The PDK used here is ASAP7 with modified .lib files: the timing, capacitance and power values were changed, while the .lef, .gds and wire RC files are unchanged. All results below are for the modified .lib, and differ from what the original PDK gives.

## config.mk

```make
export PLATFORM = asap7
export DESIGN_NAME = mc_sequencer
export DESIGN_NICKNAME = d
export VERILOG_FILES = /design/src/rtl/mc_pkg.sv /design/src/rtl/mc_decode.sv /design/src/rtl/mc_sequencer.sv
export SDC_FILE = /design/constraint.sdc
export NUM_CORES = 1
export LEC_CHECK = 0
export BUFFER_PORTS_ARGS = -buffer_cell BUFx2_ASAP7_75t_R
export CAP_MARGIN = 10
export CORE_ASPECT_RATIO = 1.1
export CORE_UTILIZATION = 49
export CORNER = TC
export CTS_CLUSTER_SIZE = 14
export DETAILED_ROUTE_END_ITERATION = 12
export PLACE_DENSITY = 0.78
export SLEW_MARGIN = 20
export SYNTH_ARGS = -nofsm -noshare
export SYNTH_HDL_FRONTEND = slang
export SYNTH_SLANG_ARGS = --single-unit
export TC_NLDM_LIB_FILES = /design/modified/asap7sc7p5t_AO_RVT_TT_nldm_211120.lib /design/modified/asap7sc7p5t_INVBUF_RVT_TT_nldm_220122.lib /design/modified/asap7sc7p5t_OA_RVT_TT_nldm_211120.lib /design/modified/asap7sc7p5t_SIMPLE_RVT_TT_nldm_211120.lib /design/modified/asap7sc7p5t_SEQ_RVT_TT_nldm_220123.lib
```

## constraint.sdc

```tcl
# times in ps, capacitances in fF
create_clock -name CLK -period 819 [get_ports CLK]
set_clock_uncertainty 5 [all_clocks]
set_input_delay 245.7 -clock CLK [delete_from_list [all_inputs] [get_ports CLK]]
set_output_delay 245.7 -clock CLK [all_outputs]
set_load 2 [all_outputs]
```

## src/rtl/mc_pkg.sv

```systemverilog
// Shared encodings for the multi-cycle MIPS-subset controller: state codes, opcodes,
// functs, ALU operations, trap causes and the bundle of datapath controls.
package mc_pkg;

    typedef enum logic [3:0] {
        S_IF     = 4'd0,
        S_ID     = 4'd1,
        S_EXE_AL = 4'd2,
        S_WB_AL  = 4'd3,
        S_EXE_BR = 4'd4,
        S_EXE_LS = 4'd5,
        S_MEM    = 4'd6,
        S_WB_LD  = 4'd7,
        S_HALT   = 4'd8,
        S_TRAP   = 4'd9
    } state_e;

    typedef enum logic [3:0] {
        CL_ALU_R, CL_ALU_I, CL_BEQ, CL_BNE, CL_BLTZ, CL_LW, CL_SW,
        CL_J, CL_JAL, CL_JR, CL_HALT, CL_ILL
    } iclass_e;

    typedef enum logic [2:0] {
        ALU_ADD = 3'd0,
        ALU_SUB = 3'd1,
        ALU_AND = 3'd2,
        ALU_OR  = 3'd3,
        ALU_SLT = 3'd4,
        ALU_SLL = 3'd5
    } alu_op_e;

    localparam logic [5:0] OP_RTYPE = 6'b000000;
    localparam logic [5:0] OP_BLTZ  = 6'b000001;
    localparam logic [5:0] OP_J     = 6'b000010;
    localparam logic [5:0] OP_JAL   = 6'b000011;
    localparam logic [5:0] OP_BEQ   = 6'b000100;
    localparam logic [5:0] OP_BNE   = 6'b000101;
    localparam logic [5:0] OP_ADDI  = 6'b001000;
    localparam logic [5:0] OP_SLTI  = 6'b001010;
    localparam logic [5:0] OP_ANDI  = 6'b001100;
    localparam logic [5:0] OP_ORI   = 6'b001101;
    localparam logic [5:0] OP_LW    = 6'b100011;
    localparam logic [5:0] OP_SW    = 6'b101011;
    localparam logic [5:0] OP_HALT  = 6'b111111;

    localparam logic [5:0] FN_SLL  = 6'b000000;
    localparam logic [5:0] FN_JR   = 6'b001000;
    localparam logic [5:0] FN_ADD  = 6'b100000;
    localparam logic [5:0] FN_ADDU = 6'b100001;
    localparam logic [5:0] FN_SUB  = 6'b100010;
    localparam logic [5:0] FN_SUBU = 6'b100011;
    localparam logic [5:0] FN_AND  = 6'b100100;
    localparam logic [5:0] FN_OR   = 6'b100101;
    localparam logic [5:0] FN_SLT  = 6'b101010;

    localparam logic [1:0] CAUSE_NONE = 2'b00;
    localparam logic [1:0] CAUSE_BUS  = 2'b01;
    localparam logic [1:0] CAUSE_ILL  = 2'b10;
    localparam logic [1:0] CAUSE_OVF  = 2'b11;

    localparam logic [1:0] PC_SEQ    = 2'b00;
    localparam logic [1:0] PC_BRANCH = 2'b01;
    localparam logic [1:0] PC_RS     = 2'b10;
    localparam logic [1:0] PC_JUMP   = 2'b11;

    localparam logic [1:0] RD_R31 = 2'b00;
    localparam logic [1:0] RD_RT  = 2'b01;
    localparam logic [1:0] RD_RD  = 2'b10;

    typedef struct packed {
        logic       imem_req;
        logic       dmem_req;
        logic       pc_wre;
        logic       ir_wre;
        logic       reg_wre;
        logic       m_rd;
        logic       m_wr;
        logic       alu_src_a;
        logic       alu_src_b;
        logic       db_data_src;
        logic       wr_reg_d_src;
        logic       ext_sel;
        logic       if_need_of;
        logic [1:0] reg_dst;
        logic [1:0] pc_src;
        alu_op_e    alu_op;
    } ctrl_t;

endpackage

```

## src/rtl/mc_decode.sv

```systemverilog
// Combinational instruction decoder: opcode/funct to instruction class and the
// per-instruction ALU controls that stay constant across EXE..WB.
module mc_decode
    import mc_pkg::*;
(
    input  logic [5:0] opcode,
    input  logic [5:0] funct,
    output iclass_e    iclass,
    output alu_op_e    alu_op,
    output logic       ext_sel,
    output logic       alu_src_a,
    output logic       alu_src_b,
    output logic       if_need_of,
    output logic       illegal
);

    always_comb begin
        // NOTE: every output gets a default first so no path can leave one unassigned (no latch).
        iclass     = CL_ILL;
        alu_op     = ALU_ADD;
        ext_sel    = 1'b1;
        alu_src_a  = 1'b0;
        alu_src_b  = 1'b0;
        if_need_of = 1'b0;
        case (opcode)
            OP_RTYPE: begin
                iclass = CL_ALU_R;
                case (funct)
                    FN_ADD:  begin alu_op = ALU_ADD; if_need_of = 1'b1; end
                    FN_ADDU: alu_op = ALU_ADD;
                    FN_SUB:  begin alu_op = ALU_SUB; if_need_of = 1'b1; end
                    FN_SUBU: alu_op = ALU_SUB;
                    FN_AND:  alu_op = ALU_AND;
                    FN_OR:   alu_op = ALU_OR;
                    FN_SLT:  alu_op = ALU_SLT;
                    FN_SLL:  begin alu_op = ALU_SLL; alu_src_a = 1'b1; end
                    FN_JR:   iclass = CL_JR;
                    default: iclass = CL_ILL;
                endcase
            end
            OP_ADDI: begin iclass = CL_ALU_I; alu_src_b = 1'b1; if_need_of = 1'b1; end
            OP_SLTI: begin iclass = CL_ALU_I; alu_src_b = 1'b1; alu_op = ALU_SLT; end
            // Logical immediates are zero-extended.
            OP_ANDI: begin iclass = CL_ALU_I; alu_src_b = 1'b1; alu_op = ALU_AND; ext_sel = 1'b0; end
            OP_ORI:  begin iclass = CL_ALU_I; alu_src_b = 1'b1; alu_op = ALU_OR;  ext_sel = 1'b0; end
            OP_BEQ:  begin iclass = CL_BEQ;  alu_op = ALU_SUB; end
            OP_BNE:  begin iclass = CL_BNE;  alu_op = ALU_SUB; end
            OP_BLTZ: begin iclass = CL_BLTZ; alu_op = ALU_SUB; end
            OP_LW:   begin iclass = CL_LW; alu_src_b = 1'b1; end
            OP_SW:   begin iclass = CL_SW; alu_src_b = 1'b1; end
            OP_J:    iclass = CL_J;
            OP_JAL:  iclass = CL_JAL;
            OP_HALT: iclass = CL_HALT;
            default: iclass = CL_ILL;
        endcase
    end

    assign illegal = (iclass == CL_ILL);

endmodule

```

## src/rtl/mc_sequencer.sv

```systemverilog
// IF/ID/EXE/MEM/WB sequencer for the multi-cycle core with memory handshakes,
// bounded wait timeout, traps and HALT. Outputs are decoded from state and IR fields.
module mc_sequencer
    import mc_pkg::*;
#(
    parameter int MEM_TIMEOUT = 16,
    parameter bit TRAP_ON_OVF = 1'b1,
    parameter int ALUOP_W     = 3
) (
    input  logic               CLK,
    input  logic               RST,
    input  logic [5:0]         opcode,
    input  logic [5:0]         funct,
    input  logic               zero,
    input  logic               sign,
    input  logic               overflow,
    input  logic               imem_ack,
    input  logic               dmem_ack,
    output logic               imem_req,
    output logic               dmem_req,
    output logic               PCWre,
    output logic               IRWre,
    output logic               RegWre,
    output logic               mRD,
    output logic               mWR,
    output logic               ALUSrcA,
    output logic               ALUSrcB,
    output logic               DBDataSrc,
    output logic               WrRegDSrc,
    output logic               ExtSel,
    output logic               ifNeedOf,
    output logic [1:0]         RegDst,
    output logic [1:0]         PCSrc,
    output logic [ALUOP_W-1:0] ALUOp,
    output logic [3:0]         state,
    output logic               trap,
    output logic [1:0]         trap_cause
);

    localparam int CNT_W = (MEM_TIMEOUT > 1) ? $clog2(MEM_TIMEOUT) : 1;
    localparam logic [CNT_W-1:0] CNT_LIMIT = CNT_W'((MEM_TIMEOUT > 0) ? MEM_TIMEOUT - 1 : 0);

    state_e           state_q, state_d;
    logic [CNT_W-1:0] cnt_q, cnt_d;
    logic             trap_q, trap_d;
    logic [1:0]       cause_q, cause_d;

    iclass_e dec_iclass;
    alu_op_e dec_alu_op;
    logic    dec_ext_sel, dec_src_a, dec_src_b, dec_need_of, dec_illegal;

    mc_decode u_decode (
        .opcode     (opcode),
        .funct      (funct),
        .iclass     (dec_iclass),
        .alu_op     (dec_alu_op),
        .ext_sel    (dec_ext_sel),
        .alu_src_a  (dec_src_a),
        .alu_src_b  (dec_src_b),
        .if_need_of (dec_need_of),
        .illegal    (dec_illegal)
    );

    logic waiting, timeout_hit, ovf_trap, br_taken;

    assign waiting     = ((state_q == S_IF) && !imem_ack) || ((state_q == S_MEM) && !dmem_ack);
    assign timeout_hit = (MEM_TIMEOUT != 0) && waiting && (cnt_q == CNT_LIMIT);
    assign ovf_trap    = TRAP_ON_OVF && dec_need_of && overflow;

    always_comb begin
        case (dec_iclass)
            CL_BEQ:  br_taken = zero;
            CL_BNE:  br_taken = !zero;
            CL_BLTZ: br_taken = sign;
            default: br_taken = 1'b0;
        endcase
    end

    always_comb begin
        state_d = state_q;
        cnt_d   = '0;
        trap_d  = trap_q;
        cause_d = cause_q;
        case (state_q)
            S_IF: begin
                if (imem_ack) begin
                    state_d = S_ID;
                end else if (timeout_hit) begin
                    state_d = S_TRAP;
                    cause_d = CAUSE_BUS;
                end
            end
            S_ID: begin
                if (dec_illegal) begin
                    state_d = S_TRAP;
                    cause_d = CAUSE_ILL;
                end else begin
                    case (dec_iclass)
                        CL_ALU_R, CL_ALU_I:       state_d = S_EXE_AL;
                        CL_BEQ, CL_BNE, CL_BLTZ:  state_d = S_EXE_BR;
                        CL_LW, CL_SW:             state_d = S_EXE_LS;
                        CL_J, CL_JAL, CL_JR:      state_d = S_IF;
                        CL_HALT:                  state_d = S_HALT;
                        default: begin
                            state_d = S_TRAP;
                            cause_d = CAUSE_ILL;
                        end
                    endcase
                end
            end
            S_EXE_AL: state_d = S_WB_AL;
            S_WB_AL: begin
                if (ovf_trap) begin
                    state_d = S_TRAP;
                    cause_d = CAUSE_OVF;
                end else begin
                    state_d = S_IF;
                end
            end
            S_EXE_BR: state_d = S_IF;
            S_EXE_LS: state_d = S_MEM;
            S_MEM: begin
                if (dmem_ack) begin
                    state_d = (dec_iclass == CL_SW) ? S_IF : S_WB_LD;
                end else if (timeout_hit) begin
                    state_d = S_TRAP;
                    cause_d = CAUSE_BUS;
                end
            end
            S_WB_LD: state_d = S_IF;
            default: state_d = state_q;
        endcase
        if (state_d == S_TRAP) trap_d = 1'b1;
        // Counter only advances while stalled; any state change leaves it at zero.
        if (waiting && !timeout_hit && (MEM_TIMEOUT != 0)) cnt_d = cnt_q + CNT_W'(1);
    end

    // NOTE: non-blocking assignments here so every flop samples the pre-edge values.
    always_ff @(posedge CLK or negedge RST) begin
        if (!RST) begin
            state_q <= S_IF;
            cnt_q   <= '0;
            trap_q  <= 1'b0;
            cause_q <= CAUSE_NONE;
        end else begin
            state_q <= state_d;
            cnt_q   <= cnt_d;
            trap_q  <= trap_d;
            cause_q <= cause_d;
        end
    end

    ctrl_t ctrl, ctrl_o;

    always_comb begin
        ctrl = '0;
        if (state_q inside {S_EXE_AL, S_WB_AL, S_EXE_BR, S_EXE_LS, S_MEM, S_WB_LD}) begin
            ctrl.alu_op    = dec_alu_op;
            ctrl.ext_sel   = dec_ext_sel;
            ctrl.alu_src_a = dec_src_a;
            ctrl.alu_src_b = dec_src_b;
        end
        if (state_q inside {S_EXE_AL, S_WB_AL}) ctrl.if_need_of = dec_need_of;
        case (state_q)
            S_IF: begin
                ctrl.imem_req = 1'b1;
                ctrl.ir_wre   = imem_ack;
            end
            S_ID: begin
                case (dec_iclass)
                    CL_J:   begin ctrl.pc_wre = 1'b1; ctrl.pc_src = PC_JUMP; end
                    CL_JAL: begin
                        ctrl.pc_wre       = 1'b1;
                        ctrl.pc_src       = PC_JUMP;
                        ctrl.reg_wre      = 1'b1;
                        ctrl.reg_dst      = RD_R31;
                        ctrl.wr_reg_d_src = 1'b0;
                    end
                    CL_JR:  begin ctrl.pc_wre = 1'b1; ctrl.pc_src = PC_RS; end
                    default: ;
                endcase
            end
            S_WB_AL: begin
                ctrl.reg_wre      = !ovf_trap;
                ctrl.pc_wre       = !ovf_trap;
                ctrl.wr_reg_d_src = 1'b1;
                ctrl.reg_dst      = (dec_iclass == CL_ALU_R) ? RD_RD : RD_RT;
            end
            S_EXE_BR: begin
                ctrl.pc_wre = 1'b1;
                ctrl.pc_src = br_taken ? PC_BRANCH : PC_SEQ;
            end
            S_MEM: begin
                ctrl.dmem_req = 1'b1;
                ctrl.m_rd     = (dec_iclass == CL_LW);
                ctrl.m_wr     = (dec_iclass == CL_SW);
            end
            S_WB_LD: begin
                ctrl.reg_wre      = 1'b1;
                ctrl.db_data_src  = 1'b1;
                ctrl.wr_reg_d_src = 1'b1;
                ctrl.reg_dst      = RD_RT;
                ctrl.pc_wre       = 1'b1;
            end
            default: ;
        endcase
    end

    // Reset gates outputs combinationally so an abandoned memory access drops immediately.
    assign ctrl_o = RST ? ctrl : '0;

    assign imem_req   = ctrl_o.imem_req;
    assign dmem_req   = ctrl_o.dmem_req;
    assign PCWre      = ctrl_o.pc_wre;
    assign IRWre      = ctrl_o.ir_wre;
    assign RegWre     = ctrl_o.reg_wre;
    assign mRD        = ctrl_o.m_rd;
    assign mWR        = ctrl_o.m_wr;
    assign ALUSrcA    = ctrl_o.alu_src_a;
    assign ALUSrcB    = ctrl_o.alu_src_b;
    assign DBDataSrc  = ctrl_o.db_data_src;
    assign WrRegDSrc  = ctrl_o.wr_reg_d_src;
    assign ExtSel     = ctrl_o.ext_sel;
    assign ifNeedOf   = ctrl_o.if_need_of;
    assign RegDst     = ctrl_o.reg_dst;
    assign PCSrc      = ctrl_o.pc_src;
    assign ALUOp      = ALUOP_W'(ctrl_o.alu_op);
    assign state      = RST ? 4'(state_q) : 4'd0;
    assign trap       = RST & trap_q;
    assign trap_cause = RST ? cause_q : 2'b00;

endmodule

```

## asap7_excerpts/config.mk

```make
# Some lines of asap7/config.mk
# The design's config.mk overrides what is set with ?=.
export DONT_USE_CELLS          = *x1p*_ASAP7* *xp*_ASAP7*
export DONT_USE_CELLS          += SDF* ICG*
export MIN_ROUTING_LAYER       ?= M2
export MIN_CLK_ROUTING_LAYER   ?= M4
export MAX_ROUTING_LAYER       ?= M7
```

## asap7_excerpts/tech.lef

```lef
# Some lines of asap7/lef/asap7_tech_1x_201209.lef
LAYER M1
  TYPE ROUTING ;
  DIRECTION VERTICAL ;
  PITCH 0.036 ;
  WIDTH 0.018 ;
END M1
LAYER M2
  TYPE ROUTING ;
  DIRECTION HORIZONTAL ;
  WIDTH 0.018 ;
  PITCH 0.045 0.036 ;
END M2
LAYER M3
  TYPE ROUTING ;
  DIRECTION VERTICAL ;
  PITCH 0.036 ;
  WIDTH 0.018 ;
END M3
LAYER M4
  TYPE ROUTING ;
  DIRECTION HORIZONTAL ;
  PITCH 0.048 ;
  WIDTH 0.024 ;
END M4
LAYER M5
  TYPE ROUTING ;
  DIRECTION VERTICAL ;
  PITCH 0.048 ;
  WIDTH 0.024 ;
END M5
LAYER M6
  TYPE ROUTING ;
  DIRECTION HORIZONTAL ;
  PITCH 0.064 ;
  WIDTH 0.032 ;
END M6
LAYER M7
  TYPE ROUTING ;
  DIRECTION VERTICAL ;
  PITCH 0.064 ;
  WIDTH 0.032 ;
  TYPE ROUTING ;
  DIRECTION VERTICAL ;
END M7
# Some lines of asap7/lef/asap7sc7p5t_28_R_1x_220121a.lef
SITE asap7sc7p5t
  CLASS CORE ;
  SIZE 0.054 BY 0.270 ;
END asap7sc7p5t
```

## asap7_excerpts/setRC.tcl

```tcl
# Some lines of asap7/setRC.tcl
# kohm/um and fF/um, for estimates until the routed wires are extracted.
set_layer_rc -layer M2 -resistance 4.62311E-02 -capacitance 1.84542E-01
set_layer_rc -layer M3 -resistance 3.63251E-02 -capacitance 1.53955E-01
set_layer_rc -layer M4 -resistance 2.03083E-02 -capacitance 1.89434E-01
set_layer_rc -layer M5 -resistance 1.93005E-02 -capacitance 1.71593E-01
set_layer_rc -layer M6 -resistance 1.18619E-02 -capacitance 1.76146E-01
set_layer_rc -layer M7 -resistance 1.25311E-02 -capacitance 1.47030E-01
set_wire_rc -signal -resistance 3.23151E-02 -capacitance 1.73323E-01
set_wire_rc -clock -resistance 5.13971E-02 -capacitance 1.44549E-01
```

## asap7_excerpts/modified/cells.lib

```liberty
/* modified .lib: these are not the original PDK's values */
/* An excerpt, not the whole library; the values are the modified ones that the flow read. Cells:
   for some kinds of gate, the type with the most instances after synthesis of run 1. It also covers
   part of the worst setup path after synthesis of run 1. Delay tables are given for some arcs of
   that path, cut to the rows and columns near its slews and loads. Where several tables fit an
   arc's edges, the slowest sets its delay; tables that set no delay on this path are left out.
   Further tables are examples, with their first few index points only. All files have the units and
   conditions of the first. Everything else is left out. */
/* /design/modified/asap7sc7p5t_AO_RVT_TT_nldm_211120.lib (modified) */
library (asap7sc7p5t_AO_RVT_TT_nldm_211120) {
  delay_model : table_lookup;
  capacitive_load_unit (1,ff);
  leakage_power_unit : "1pW";
  time_unit : "1ps";
  voltage_unit : "1V";
  nom_voltage : 0.7;
  lu_table_template (delay_template_7x7_x1) {
    variable_1 : input_net_transition;
    variable_2 : total_output_net_capacitance;
  }
  cell (AO21x1_ASAP7_75t_R) {
    area : 0.08748;
    leakage_power () {
      value : 155.306;
    }
    pin (Y) {
      direction : output;
      function : "(A1 * A2) + (B)";
    }
    pin (A1) {
      direction : input;
      capacitance : 0.583826;
    }
    pin (A2) {
      direction : input;
      capacitance : 0.598521;
    }
    pin (B) {
      direction : input;
      capacitance : 0.599274;
    }
  }
  cell (AO32x1_ASAP7_75t_R) {
    area : 0.11664;
    pin (Y) {
      direction : output;
      function : "(A1 * A2 * A3) + (B1 * B2)";
      timing () {
        related_pin : "B1";
        timing_sense : positive_unate;
        timing_type : combinational;
        when : "(A1 * A2 * !A3 * B2)";
        cell_fall (delay_template_7x7_x1) {
          index_1 ("5, 10, 20");
          index_2 ("1.44, 2.88, 5.76");
          values ( \
            "42.2786, 49.9446, 63.4546", \
            "44.3202, 51.8544, 65.2682", \
            "48.1067, 55.7756, 69.2876" \
          );
        }
      }
    }
    pin (A1) {
      direction : input;
      capacitance : 0.527519;
    }
    pin (A2) {
      direction : input;
      capacitance : 0.437716;
    }
    pin (A3) {
      direction : input;
      capacitance : 0.488593;
    }
    pin (B1) {
      direction : input;
      capacitance : 0.465204;
    }
    pin (B2) {
      direction : input;
      capacitance : 0.42119;
    }
  }
}
/* /design/modified/asap7sc7p5t_INVBUF_RVT_TT_nldm_220122.lib (modified) */
library (asap7sc7p5t_INVBUF_RVT_TT_nldm_211120) {
  lu_table_template (delay_template_7x7_x1) {
    variable_1 : input_net_transition;
    variable_2 : total_output_net_capacitance;
  }
  cell (BUFx2_ASAP7_75t_R) {
    area : 0.0729;
    leakage_power () {
      value : 236.017;
    }
    pin (Y) {
      direction : output;
      function : "A";
    }
    pin (A) {
      direction : input;
      capacitance : 0.705248;
    }
  }
  cell (BUFx6f_ASAP7_75t_R) {
    area : 0.1458;
    pin (Y) {
      direction : output;
      function : "A";
      timing () {
        related_pin : "A";
        timing_sense : positive_unate;
        timing_type : combinational;
        cell_fall (delay_template_7x7_x1) {
          index_1 ("5, 10");
          index_2 ("11.52, 23.04");
          values ( \
            "23.8319, 31.1471", \
            "25.8369, 33.1634" \
          );
        }
      }
    }
    pin (A) {
      direction : input;
      capacitance : 1.58779;
    }
  }
  cell (INVx1_ASAP7_75t_R) {
    area : 0.04374;
    leakage_power () {
      value : 86.4584;
    }
    pin (Y) {
      direction : output;
      function : "!A";
      timing () {
        related_pin : "A";
        timing_sense : negative_unate;
        timing_type : combinational;
        cell_rise (delay_template_7x7_x1) {
          index_1 ("5, 10");
          index_2 ("0.72, 1.44, 2.88");
          values ( \
            "10.2226, 14.5651, 23.0517", \
            "12.8751, 17.1915, 25.6231" \
          );
        }
      }
    }
    pin (A) {
      direction : input;
      capacitance : 0.781109;
    }
  }
}
/* /design/modified/asap7sc7p5t_OA_RVT_TT_nldm_211120.lib (modified) */
library (asap7sc7p5t_OA_RVT_TT_nldm_211120) {
  lu_table_template (delay_template_7x7_x1) {
    variable_1 : input_net_transition;
    variable_2 : total_output_net_capacitance;
  }
  power_lut_template (power_template_7x7_x1) {
    variable_1 : input_transition_time;
    variable_2 : total_output_net_capacitance;
  }
  cell (OA21x2_ASAP7_75t_R) {
    area : 0.10206;
    leakage_power () {
      value : 188.491;
    }
    pin (Y) {
      direction : output;
      function : "(A1 * B) + (A2 * B)";
      timing () {
        related_pin : "A1";
        timing_sense : positive_unate;
        timing_type : combinational;
        cell_fall (delay_template_7x7_x1) {
          index_1 ("20, 40");
          index_2 ("1.44, 2.88, 5.76");
          values ( \
            "35.3797, 39.8248, 47.1822", \
            "41.2657, 45.7416, 53.1515" \
          );
        }
      }
      internal_power () {
        related_pin : "B";
        when : "(!A1 * A2)";
        rise_power (power_template_7x7_x1) {
          index_1 ("5, 10");
          index_2 ("1.44, 2.88");
          values ( \
            "0.235136, 0.246499", \
            "0.230123, 0.241143" \
          );
        }
      }
    }
    pin (A1) {
      direction : input;
      capacitance : 0.837573;
    }
    pin (A2) {
      direction : input;
      capacitance : 0.883185;
    }
    pin (B) {
      direction : input;
      capacitance : 0.864708;
    }
  }
}
/* /design/modified/asap7sc7p5t_SIMPLE_RVT_TT_nldm_211120.lib (modified) */
library (asap7sc7p5t_SIMPLE_RVT_TT_nldm_211120) {
  lu_table_template (delay_template_7x7_x1) {
    variable_1 : input_net_transition;
    variable_2 : total_output_net_capacitance;
  }
  power_lut_template (power_template_7x7_x1) {
    variable_1 : input_transition_time;
    variable_2 : total_output_net_capacitance;
  }
  cell (AND3x1_ASAP7_75t_R) {
    area : 0.08748;
    leakage_power () {
      value : 144.087;
    }
    pin (Y) {
      direction : output;
      function : "(A * B * C)";
      timing () {
        related_pin : "B";
        timing_sense : positive_unate;
        timing_type : combinational;
        cell_rise (delay_template_7x7_x1) {
          index_1 ("40, 80, 160");
          index_2 ("1.44, 2.88");
          values ( \
            "48.4233, 57.7125", \
            "56.7486, 66.2122", \
            "68.3729, 77.9912" \
          );
        }
      }
      internal_power () {
        related_pin : "C";
        rise_power (power_template_7x7_x1) {
          index_1 ("5, 10, 20");
          index_2 ("0.72, 1.44, 2.88");
          values ( \
            "0.145186, 0.151519, 0.158327", \
            "0.140412, 0.146455, 0.153303", \
            "0.133373, 0.138856, 0.142258" \
          );
        }
      }
    }
    pin (A) {
      direction : input;
      capacitance : 0.731296;
    }
    pin (B) {
      direction : input;
      capacitance : 0.685739;
    }
    pin (C) {
      direction : input;
      capacitance : 0.68484;
    }
  }
  cell (NAND2x1_ASAP7_75t_R) {
    area : 0.08748;
    leakage_power () {
      value : 102.184;
    }
    pin (Y) {
      direction : output;
      function : "(!A) + (!B)";
      timing () {
        related_pin : "A";
        timing_sense : negative_unate;
        timing_type : combinational;
        cell_rise (delay_template_7x7_x1) {
          index_1 ("5, 10, 20");
          index_2 ("0.72, 1.44, 2.88");
          values ( \
            "15.0468, 19.3449, 27.7281", \
            "17.5341, 21.9733, 30.3285", \
            "22.8385, 27.194, 35.6527" \
          );
        }
      }
    }
    pin (A) {
      direction : input;
      capacitance : 1.47537;
    }
    pin (B) {
      direction : input;
      capacitance : 1.47559;
    }
  }
  cell (NOR2x1_ASAP7_75t_R) {
    area : 0.08748;
    leakage_power () {
      value : 99.296;
    }
    pin (Y) {
      direction : output;
      function : "(!A * !B)";
      timing () {
        related_pin : "B";
        timing_sense : negative_unate;
        timing_type : combinational;
        cell_fall (delay_template_7x7_x1) {
          index_1 ("10, 20, 40");
          index_2 ("0.72, 1.44");
          values ( \
            "13.2289, 16.8509", \
            "17.0559, 21.6578", \
            "22.3063, 28.5786" \
          );
        }
      }
    }
    pin (A) {
      direction : input;
      capacitance : 1.27173;
    }
    pin (B) {
      direction : input;
      capacitance : 1.29182;
    }
  }
  cell (NOR3x2_ASAP7_75t_R) {
    area : 0.2916;
    pin (Y) {
      direction : output;
      function : "(!A * !B * !C)";
      timing () {
        related_pin : "B";
        timing_sense : negative_unate;
        timing_type : combinational;
        cell_rise (delay_template_7x7_x1) {
          index_1 ("10, 20");
          index_2 ("2.88, 5.76, 11.52");
          values ( \
            "23.3451, 31.7927, 48.4901", \
            "27.2059, 35.7101, 52.4101" \
          );
        }
      }
    }
    pin (A) {
      direction : input;
      capacitance : 3.38182;
    }
    pin (B) {
      direction : input;
      capacitance : 3.30726;
    }
    pin (C) {
      direction : input;
      capacitance : 3.0509;
    }
  }
  cell (OR2x2_ASAP7_75t_R) {
    area : 0.08748;
    pin (Y) {
      direction : output;
      function : "(A) + (B)";
      timing () {
        related_pin : "A";
        timing_sense : positive_unate;
        timing_type : combinational;
        cell_rise (delay_template_7x7_x1) {
          index_1 ("20, 40, 80");
          index_2 ("2.88, 5.76, 11.52");
          values ( \
            "42.5158, 52.0268, 70.1716", \
            "51.8833, 61.4108, 79.59", \
            "64.8809, 74.493, 92.7225" \
          );
        }
      }
    }
    pin (A) {
      direction : input;
      capacitance : 0.739807;
    }
    pin (B) {
      direction : input;
      capacitance : 0.760315;
    }
  }
  cell (OR3x1_ASAP7_75t_R) {
    area : 0.08748;
    leakage_power () {
      value : 105.702;
    }
    pin (Y) {
      direction : output;
      function : "(A) + (B) + (C)";
    }
    pin (A) {
      direction : input;
      capacitance : 0.863603;
    }
    pin (B) {
      direction : input;
      capacitance : 0.807471;
    }
    pin (C) {
      direction : input;
      capacitance : 0.807888;
    }
  }
  cell (TIEHIx1_ASAP7_75t_R) {
    area : 0.04374;
    leakage_power () {
      value : 1.62214;
    }
    pin (H) {
      direction : output;
      function : "1";
    }
  }
  cell (XOR2x2_ASAP7_75t_R) {
    area : 0.16038;
    leakage_power () {
      value : 404.409;
    }
    pin (Y) {
      direction : output;
      function : "(A * !B) + (!A * B)";
      timing () {
        related_pin : "A";
        timing_sense : positive_unate;
        timing_type : combinational;
        when : "!B";
        cell_rise (delay_template_7x7_x1) {
          index_1 ("5, 10, 20");
          index_2 ("1.44, 2.88, 5.76");
          values ( \
            "34.9399, 40.8656, 51.0212", \
            "36.7697, 42.6913, 52.8467", \
            "40.1624, 46.0563, 56.1764" \
          );
        }
      }
    }
    pin (A) {
      direction : input;
      capacitance : 1.38126;
    }
    pin (B) {
      direction : input;
      capacitance : 1.45805;
    }
  }
}
/* /design/modified/asap7sc7p5t_SEQ_RVT_TT_nldm_220123.lib (modified) */
library (asap7sc7p5t_SEQ_RVT_TT_nldm_220123) {
  lu_table_template (delay_template_7x7) {
    variable_1 : input_net_transition;
    variable_2 : total_output_net_capacitance;
  }
  power_lut_template (passive_power_template_7x1) {
    variable_1 : input_transition_time;
  }
  cell (DFFASRHQNx1_ASAP7_75t_R) {
    area : 0.37908;
    leakage_power () {
      value : 302.983;
    }
    pin (QN) {
      direction : output;
      function : "IQN";
      timing () {
        related_pin : "CLK";
        timing_sense : non_unate;
        timing_type : rising_edge;
        cell_rise (delay_template_7x7) {
          index_1 ("5, 10, 20");
          index_2 ("0.72, 1.44, 2.88");
          values ( \
            "64.1075, 70.5907, 81.252", \
            "66.2634, 72.7445, 83.413", \
            "70.4576, 76.9604, 87.6174" \
          );
        }
      }
    }
    pin (CLK) {
      direction : input;
      capacitance : 0.523076;
      internal_power () {
        when : "(!D * !RESETN * !SETN * !QN)";
        rise_power (passive_power_template_7x1) {
          index_1 ("5, 10, 20");
          values ( \
            "0.304396, 0.301083, 0.29552" \
          );
        }
      }
    }
    pin (D) {
      direction : input;
      capacitance : 0.634697;
    }
    pin (RESETN) {
      direction : input;
      capacitance : 0.835963;
    }
    pin (SETN) {
      direction : input;
      capacitance : 1.21978;
    }
    ff (IQN,IQNN) {
      clear : "!SETN";
      clocked_on : "CLK";
      next_state : "!D";
      preset : "!RESETN";
    }
  }
}
```

Results with the modified .lib:
After elaboration in Yosys (flattened, before gate mapping)
Index checks and enable logic that the tools add are counted.
Storage, ports and cells
  flip-flop bits (word level): 11
  bits in latches: 0
  memory bits (writable): 0
  bits in read-only memories: 0
  input bits: 19
  output and inout port bits: 27
  word-level logic and storage cells: 133
  memories: 0
Operators by class
  $add $sub $neg: 1
  multipliers: 0
  div/mod/pow operators: 0
  magnitude comparators: 0
  equality and inequality tests: 44
  shifts and indexed selects: 0
  muxes and demuxes: 49
  bitwise gates (word level): 1
  reductions and logical operators: 34
Operator list (number)
  == test 6 bit (second input constant): 10
  case mux 4 bit (10 select lines): 1
  == test 4 x 3 -> 1 bit (second input constant): 8
  == test 6 x 4 -> 1 bit (second input constant): 5
  case mux 3 bit (5 select lines): 2
  two-way mux 4 bit: 7
  case mux 4 bit (7 select lines): 1
  == test 4 bit (second input constant): 6
  two-way mux 2 bit: 10
  two-way mux 20 bit: 1
  case mux 4 bit (5 select lines): 1
  == test 4 x 2 -> 1 bit (second input constant): 4
  OR reduction 2 bit: 8
  two-way mux 1 bit: 15
  == test 6 x 2 -> 1 bit (second input constant): 2
  == test 6 x 3 -> 1 bit (second input constant): 2
  zero test 6 bit: 2
  case mux 2 bit (2 select lines): 3
  OR reduction 11 bit: 1
  case mux 1 bit (3 select lines): 3
  OR reduction 3 bit: 3
  == test 4 x 1 -> 1 bit (second input constant): 2
  zero test 4 bit: 2
  case mux 2 bit (4 select lines): 1
  18 further kinds: 29

Depth between registers and ports, before layout
Gate-level depths: netlist of run 1.
  word-level depth: 10
  gate-level depth with buffers: 9
  depth with buffers taken out: 7

By module
A second synthesis of run 1 with hierarchy kept.
Unflattened totals
  cell total of the unflattened synthesis: 217
  area, all modules: 24.582 um^2
By module, submodules not included
  mc_sequencer: times used 1, cells an instance 140, area each 16.796 um^2, sequential area each 4.170 um^2
  mc_decode: times used 1, cells an instance 77, area each 7.786 um^2, sequential area each 0.000 um^2

Worst setup path after synthesis of run 1
Ideal clock, no wire load.
  path kind: input-to-output
  from: input opcode[4]
  to: output PCWre
  arrival time: 585.5 ps
  data required time: 568.3 ps
  slack: -17.2 ps
  cell stages on the path: 8
  buffers on the path: 1
  cell sequence: BUFx6f -> NOR3x2 -> AND3x1 -> AND4x2 -> OR2x2 -> NOR2x1 -> AO32x1 -> OA21x2
Between the ends
  word-level cells in the longest chain between the ends: 8
  elaborated cells between the ends (all ways): 25
  those cells by class: 15 x eq/ne; 5 x mux; 5 x reduce/logical
Ends and longest elaborated chain
  start, declared: RTL line mc_sequencer.sv:12  | input logic [5:0] opcode,
  == test 6 x 4 -> 1 bit: RTL line mc_decode.sv:25  | case (opcode)
  OR reduction 4 bit (no line)
  case mux 4 bit (10 select lines): RTL line mc_decode.sv:25
  == test 4 bit or == test 4 x 3 -> 1 bit (tied branches): RTL line mc_sequencer.sv:170  | case (dec_iclass)
  OR reduction 3 bit (no line)
  two-way mux 1 bit: RTL line mc_sequencer.sv:170
  case mux 1 bit (3 select lines) (*): RTL line mc_sequencer.sv:164  | case (state_q)
  two-way mux 20 bit (*): RTL line mc_sequencer.sv:210  | assign ctrl_o = RST ? ctrl : '0;
  end, declared: RTL line mc_sequencer.sv:21  | output logic PCWre,
Mark *: on every way between the ends. The rest lies on a longest branch, timed or not.

Worst setup path in the final report of run 1
  from: input funct[4]
  to: output RegDst[1]
Between the ends
  word-level cells in the longest chain between the ends: 8
  elaborated cells between the ends (all ways): 16
  those cells by class: 8 x eq/ne; 5 x mux; 3 x reduce/logical
Ends and longest elaborated chain
  start, declared: RTL line mc_sequencer.sv:13  | input logic [5:0] funct,
  == test 6 bit or zero test 6 bit (tied branches): RTL line mc_decode.sv:28  | case (funct)
  OR reduction 8 bit (no line)
  case mux 4 bit (2 select lines) (*): RTL line mc_decode.sv:28
  case mux 4 bit (10 select lines) (*): RTL line mc_decode.sv:25
  zero test 4 bit (*): RTL line mc_sequencer.sv:187  | ctrl.reg_dst = (dec_iclass == CL_ALU_R) ? RD_RD : RD_RT;
  two-way mux 2 bit (*): RTL line mc_sequencer.sv:187
  case mux 2 bit (2 select lines) (*): RTL line mc_sequencer.sv:164
  two-way mux 20 bit (*): RTL line mc_sequencer.sv:210
  end, declared: RTL line mc_sequencer.sv:32  | output logic [1:0] RegDst,
Marked as above.

Cells and area after synthesis of run 1, for the excerpt's cell types
Cells by type
  AND3x1: number 20, total area 1.750 um^2
  INVx1: number 19, total area 0.831 um^2
  OA21x2: number 17, total area 1.735 um^2
  AO21x1: number 14, total area 1.225 um^2
  DFFASRHQNx1: number 11, total area 4.170 um^2
  NOR2x1: number 11, total area 0.962 um^2
  OR3x1: number 11, total area 0.962 um^2
  NAND2x1: number 10, total area 0.875 um^2
  BUFx2: number 6, total area 0.437 um^2
  OR2x2: number 5, total area 0.437 um^2
  XOR2x2: number 3, total area 0.481 um^2
  AO32x1: number 3, total area 0.350 um^2
  BUFx6f: number 2, total area 0.292 um^2
  NOR3x2: number 1, total area 0.292 um^2
  TIEHIx1: number 1, total area 0.044 um^2
  other types (23): number 73, total area 8.121 um^2
  total: number 207, total area 22.964 um^2

Cell delays on the worst setup path before layout of run 1
Ideal clock, no wire load.
Start of the path
  path kind: input-to-output
  input arrival: 245.7 ps
Arc by arc
  BUFx6f: timing arc A to Y, edge in and out fall to fall, input transition 0.0 ps, load 11.68 fF, cell delay 21.9 ps
  NOR3x2: timing arc B to Y, edge in and out fall to rise, input transition 19.5 ps, load 6.31 fF, cell delay 37.1 ps
  AND3x1: timing arc B to Y, edge in and out rise to rise, input transition 52.6 ps, load 2.07 fF, cell delay 55.1 ps
  AND4x2: timing arc C to Y, edge in and out rise to rise, input transition 35.4 ps, load 3.25 fF, cell delay 66.3 ps
  OR2x2: timing arc A to Y, edge in and out rise to rise, input transition 35.8 ps, load 4.22 fF, cell delay 54.3 ps
  NOR2x1: timing arc B to Y, edge in and out rise to fall, input transition 36.1 ps, load 0.47 fF, cell delay 19.2 ps
  AO32x1: timing arc B1 to Y, edge in and out fall to fall, input transition 18.7 ps, load 1.49 fF, cell delay 47.9 ps
  OA21x2: timing arc A1 to Y, edge in and out fall to fall, input transition 22.9 ps, load 2.00 fF, cell delay 38.0 ps
At the end point
  arrival time: 585.5 ps
  data required time: 568.3 ps
  slack: -17.2 ps

Results with the modified .lib:
==> results of run 1 <==
## worst paths after layout
check	start	to	slack [ps]	cells past startpoint
worst max-delay path	funct[4]	RegDst[1]	-28	9
worst min-delay path	cause_q[0]$_DFFE_PN0P_	cause_q[0]$_DFFE_PN0P_	75	1
worst max register to register	state_q[1]$_DFF_PN0_	trap_q$_DFFE_PN0P_	317	6
worst min register to register	cause_q[0]$_DFFE_PN0P_	cause_q[0]$_DFFE_PN0P_	75	1
max in group asynchronous	RST	cause_q[0]$_DFFE_PN0P_	571	2
min in group asynchronous	RST	state_q[1]$_DFF_PN0_	208	2
## worst reg2reg max path: stages (launching register included)
cell and delay, ps:
DFFASRHQNx1 143, INVx1 79, AND4x1 64, AO33x2 68, AOI211x1 37, AND4x1 57
AO21x2 32
## registers in the layout, indices dropped and copies added, names as in the netlist
| signal | count |
|---|---|
| cause_q | 2 |
| cnt_q | 4 |
| state_q | 4 |
| trap_q | 1 |
## synth_stat cells, drive strengths merged
library cell / count / area share, %
NOR3: 3 / 2.7
AND4: 11 / 5.0
OA21: 17 / 7.6
OA211: 4 / 2.0
NAND3: 3 / 2.1
OA22: 1 / 0.63
AOI211: 1 / 0.76
TIEHI: 1 / 0.19
AO33: 1 / 0.63
BUF: 12 / 4.8
AND3: 20 / 7.6
INV: 21 / 4.1
AND5: 4 / 2.0
AO32: 3 / 1.5
OA33: 1 / 0.63
AND2: 19 / 7.2
AO21: 17 / 6.7
OAI21: 3 / 1.5
XNOR2: 1 / 0.76
XOR2: 3 / 2.1
OAI22: 1 / 0.63
AOI22: 1 / 0.63
NOR2: 11 / 4.2
OR4: 7 / 3.1
OR3: 11 / 4.2
AO221: 2 / 1.3
AO31: 1 / 1.0
OR5: 1 / 0.51
NAND2: 10 / 3.8
DFFASRHQN: 11 / 18
OR2: 5 / 1.9
## where the power goes
group / total (µW) / switching [µW] / internal (µW)
combinational: 66.9 / 29.7 / 37.1
sequential: 28.6 / 7.93 / 20.7
clock: 13.2 / 5.97 / 7.25
## cells by family (layout without fill, tap and decap cells)
logic type                count (synthesis)  in the layout  share of synthesized area, %
AOI/OAI and AO/OA                        53             53                         25.52
xor gates and xnor gates                  4              4                         2.857
buffers and inverters                    33            121                         8.952
DFF                                      11             11                         18.16
other                                     1             11                        0.1905
and+or+nand+nor                         105            105                         44.32
## timing repair
item,CTS,global route
pin swaps,30,8
endpoints found under the setup margin,6,6
resized for setup,44,1
setup buffers,6,3
## per-layer routing
layer	GRT usage [%]	up-vias	wire (µm)
M1	-	934	-
M2	18.41	1234	182
M3	20.69	160	327
M4	1.663	31	51
M5	3.865	0	27
M6	0	0	0
M7	0	-	0
## cell type report
type | count | share of cell area (%)
timing repair buffer | 96 | 27.21
tie | 11 | 1.432
sequential | 11 | 12.41
clock buffer | 4 | 0.8681
inverter | 21 | 2.951
multi-input combinational | 162 | 50.61
tap | 52 | 4.514
## stage by stage
step | utilization (%) | cell area (µm²)
final | 73.85 | 33.59
after global routing | 73.85 | 33.59
after CTS | 73.01 | 33.21
after detailed placement | 67.92 | 30.90
after global placement | 67.92 | 30.90
after floorplan | - | 23.65
==> flow_metrics.py, run 1 <==
metrics = {
    "yosys": {
        "netlist_area_um2": 22.96,
        "ys_seq_area_share_pct": 18.16,
        "synth_cell_types": 38,
        "syn-instance-count": 207,
        "ys_ff_latch": 11,
        "yosysWarnings": 1,
        "avgSynthCellArea_um2": 0.1109,
    },
    "min_path": {
        "hp-class": "register to register",
    },
    "status": {
        "violations": "negative setup slack",
        "status": "finished, violations left",
    },
    "clock_network": {
        "cts-root-buf": "BUFx2",
        "numCtsBuffers": 3,
        "cts_tree": "done",
        "clock_path_buffers": 2,
        "cts_num_sinks": 11,
        "hold_buffers": 0,
        "clk_pin_slew_ps": 24,
        "htree_levels": 1,
        "insertion_delay_ps": 47,
    },
    "grt": {
        "grt_max_degree": 23,
        "grt_pass1_vias": 2231,
        "grt_pass1_wl_um": 957,
        "grt_use_total_pct": 9.326,
        "gr-total-overflow": 0,
    },
    "timing": {
        "timing.final.crit_share_pct": 103.4,
        "worst-slew-pin-transition_ps": 162.6,
        "grt_setup_unrepaired": "yes",
        "post-route-min-period_ps": 847.1,
        "setup_viol": 4,
        "timing.final.ws_setup_ps": -28.12,
        "hold_violations": 0,
        "setup_tns_ps": -100.4,
        "holdWs_ps": 74.65,
        "max_freq_mhz": 1180,
        "slew_headroom_pct": 49.20,
        "drv_slew": 0,
    },
    "detailed_routing": {
        "drt_iter0_drc": 32,
        "drc": 0,
        "wire_per_inst_um": 1.650,
        "vias": 2359,
        "ant_nets": 0,
        "first_pass_iters": 4,
        "routed_wl_um": 589,
        "avgViaCountPerCell": 6.608,
    },
    "worst_setup_path": {
        "crit_path_end_kind": "output port",
        "worstPathArrival_ps": 596,
        "crit_slowest_cell": "OR3x1",
        "cp-start-kind": "input port",
        "critPathMaxStageDelay_ps": 59,
        "path_max_fanout": 3,
        "cp_num_buf_inv": 2,
        "crit_path_frequent_cell": "OR3x1",
        "crit_type": "input port to output port",
        "crit_required_ps": 568,
        "crit_family": "simple AND/OR/NAND/NOR gates",
        "worstPathCellList": "BUFx12f, OR3x1, AO21x2, AND3x1, OR2x2, OR3x1, NOR2x1, AND2x2, BUFx3",
    },
    "power_and_ir_drop": {
        "vdd_drop_max_v": 0.0006757,
        "p_total_uw": 108.8,
        "power_density_nw_per_um2": 3238,
        "p_leak_uw": 0.04864,
    },
    "die": {
        "num_rows": 26,
        "die_area_um2": 78.28,
        "start_util_pct": 50.48,
        "io_pins": 46,
        "fp.dieW_um": 8.527,
        "coreArea_um2": 45.49,
        "die_height_um": 9.180,
    },
    "cells_and_area": {
        "final_common_cell": "BUFx3",
        "layout.cells.non_filler": 357,
        "nNetsFinal": 325,
        "layout_common_cells": "BUFx3, BUFx2, AND3x1",
        "drive_above_1_share_pct": 54.10,
        "regArea_um2": 4.170,
        "areaGrowthSynthToFinish_pct": 46.29,
        "multi_input_area_um2": 17.00,
        "diodes": 0,
        "n_fill_cell": 260,
    },
    "placement": {
        "gp_congestion": 0.5351,
        "dp_hpwl_um": 457.9,
        "pre_cts_ws_ps": -52.36,
        "portBuffers": 45,
        "dpl.cell_count": 344,
    },
    "flow_run": {
        "drv_cap": 0,
    },
}
Power figures use the tool's default switching activity.
==> inputs of run 2 (changes only) <==
Settings changed: CTS_CLUSTER_DIAMETER from default to 50, SETUP_SLACK_MARGIN from default to 40.0.
Results with the modified .lib:
==> flow_metrics.py, run 2 (synthesized netlist as in run 1, its figures left out) <==
metrics = {
    "worst_setup_path": {
        "worstPathCellList": "BUFx12f, OR3x1, OR4x1, AND4x2, BUFx3, OR3x1, AO32x1, AND2x2, BUFx3",
        "cp_num_buf_inv": 3,
        "critPathMaxStageDelay_ps": 70,
        "crit_type": "input port to output port",
        "crit_slowest_cell": "OR4x1",
        "cp-start-kind": "input port",
        "crit_required_ps": 568,
        "worstPathArrival_ps": 602,
        "crit_path_end_kind": "output port",
        "crit_family": "simple AND/OR/NAND/NOR gates",
        "path_max_fanout": 3,
    },
    "grt": {
        "gr-total-overflow": 0,
        "grt_max_degree": 23,
        "grt_pass1_wl_um": 946,
        "grt_use_total_pct": 9.131,
        "grt_pass1_vias": 2226,
    },
    "clock_network": {
        "numCtsBuffers": 3,
        "insertion_delay_ps": 46,
        "clock_path_buffers": 2,
        "cts_num_sinks": 11,
        "cts-root-buf": "BUFx2",
        "htree_levels": 1,
        "clk_pin_slew_ps": 24,
        "cts_tree": "done",
    },
    "placement": {
        "dp_hpwl_um": 478.6,
        "placed_cell_area_um2": 31.57,
        "pre_cts_ws_ps": -55.09,
        "gp_congestion": 0.5196,
        "portBuffers": 45,
    },
    "detailed_routing": {
        "m2Wirelength_um": 183,
        "drt_iter0_drc": 12,
        "wire_per_inst_um": 1.641,
        "routed_wl_um": 589,
        "avgViaCountPerCell": 6.504,
        "ant_nets": 0,
        "first_pass_iters": 3,
        "routed-wl-m4_um": 52,
        "vias": 2335,
        "m3_length_um": 336,
        "drc": 0,
    },
    "flow_run": {
        "drv_cap": 0,
    },
    "die": {
        "io_pins": 46,
        "start_util_pct": 50.48,
        "coreArea_um2": 45.49,
        "num_rows": 26,
        "fp.dieW_um": 8.527,
        "die_area_um2": 78.28,
        "die_height_um": 9.180,
    },
    "cells_and_area": {
        "layout_common_cells": "BUFx3, BUFx2, AND3x1",
        "final_common_cell": "BUFx3",
        "regArea_um2": 4.170,
        "stdcell_area_um2": 33.71,
        "n_fill_cell": 253,
        "nNetsFinal": 327,
        "areaGrowthSynthToFinish_pct": 46.80,
        "drive_above_1_share_pct": 55.05,
        "diodes": 0,
        "multi_input_area_um2": 16.85,
        "top_regs": "cnt_q x4, state_q x4, cause_q x2",
    },
    "power_and_ir_drop": {
        "p_leak_uw": 0.04987,
        "power_density_nw_per_um2": 3217,
        "p_total_uw": 108.4,
        "vdd_drop_max_v": 0.0007751,
    },
    "timing": {
        "max_freq_mhz": 1173,
        "timing.final.ws_setup_ps": -33.30,
        "hold_violations": 0,
        "post-route-min-period_ps": 852.3,
        "setup_viol": 4,
        "drv_slew": 0,
        "slew_headroom_pct": 48.74,
        "grt_setup_unrepaired": "yes",
        "worst-slew-pin-transition_ps": 164.0,
        "timing.final.crit_share_pct": 104.1,
    },
    "status": {
        "status": "finished, violations left",
        "violations": "negative setup slack",
    },
    "min_path": {
        "hp-class": "register to register",
    },
}
==> run 2: cell count changes in the layout (fill, tap and decap cells not counted) <==
cell / change
NOR2x2: -1
BUFx4f: +1
BUFx3: +4
NOR2x1: +1
INVx3: -1
AO21x2: +1
AND3x4: -1
AO21x1: -1
INVx2: +3
BUFx2: -3
INVx1: -2
AND3x2: +1
==> run 2: path summary, 6_finish.rpt <==
path | startpoint | endpoint | slack (ps) | depth (start not counted)
max in group asynchronous | RST | cause_q[0]$_DFFE_PN0P_ | 570 | 2
min | cause_q[0]$_DFFE_PN0P_ | cause_q[0]$_DFFE_PN0P_ | 75 | 1
max | funct[4] | PCSrc[1] | -33 | 9
min reg2reg | cause_q[0]$_DFFE_PN0P_ | cause_q[0]$_DFFE_PN0P_ | 75 | 1
min in group asynchronous | RST | cnt_q[3]$_DFF_PN0_ | 209 | 2
max reg2reg | state_q[1]$_DFF_PN0_ | trap_q$_DFFE_PN0P_ | 320 | 6
==> run 2: final cells by class <==
cell class	count	area share, %
Multi-Input combinational cell	162	50.00
Timing Repair Buffer	98	27.85
Tap cell	52	4.498
Inverter	21	2.984
Sequential cell	11	12.37
Clock buffer	4	0.8651
Tie cell	11	1.427
==> run 2: what timing repair did <==
item / 4_1_cts / 5_1_grt
setup buffers: 3 / 1
hold buffers: 0 / 0
gates resized for setup: 39 / 9
pin swaps: 25 / 13
gates cloned: 0 / 0
hold endpoints to repair: 0 / 0
setup endpoints to repair: 8 / 8
==> run 2: metal layers <==
metal | global-route usage [%] | part of all wire, % | vias to the layer above
M2 | 18.19 | 31 | 1233
M6 | 0 | 0 | 0
M4 | 1.940 | 8.8 | 26
M7 | 0 | 0 | -
M3 | 20.65 | 57 | 137
M1 | - | - | 939
M5 | 2.738 | 2.9 | 0
==> run 2: through the flow <==
stage | setup TNS (ps) | std cells | util [%] | hold WS, ps
after floorplan | -9.307 | 217 | - | 72.85
after global placement | -238.3 | 351 | 69.39 | 75.94
after detailed placement | -257.6 | 351 | 69.39 | 76.02
after CTS | -113.9 | 358 | 72.92 | 75.17
after global routing | -161.4 | 359 | 74.10 | 79.18
final | -117.5 | 359 | 74.10 | 75.48
==> run 2: power by group <==
group / internal [µW] / switching (µW)
clock network: 7.25 / 5.88
registers: 20.7 / 6.70
logic: 36.9 / 30.9
total: 64.9 / 43.5
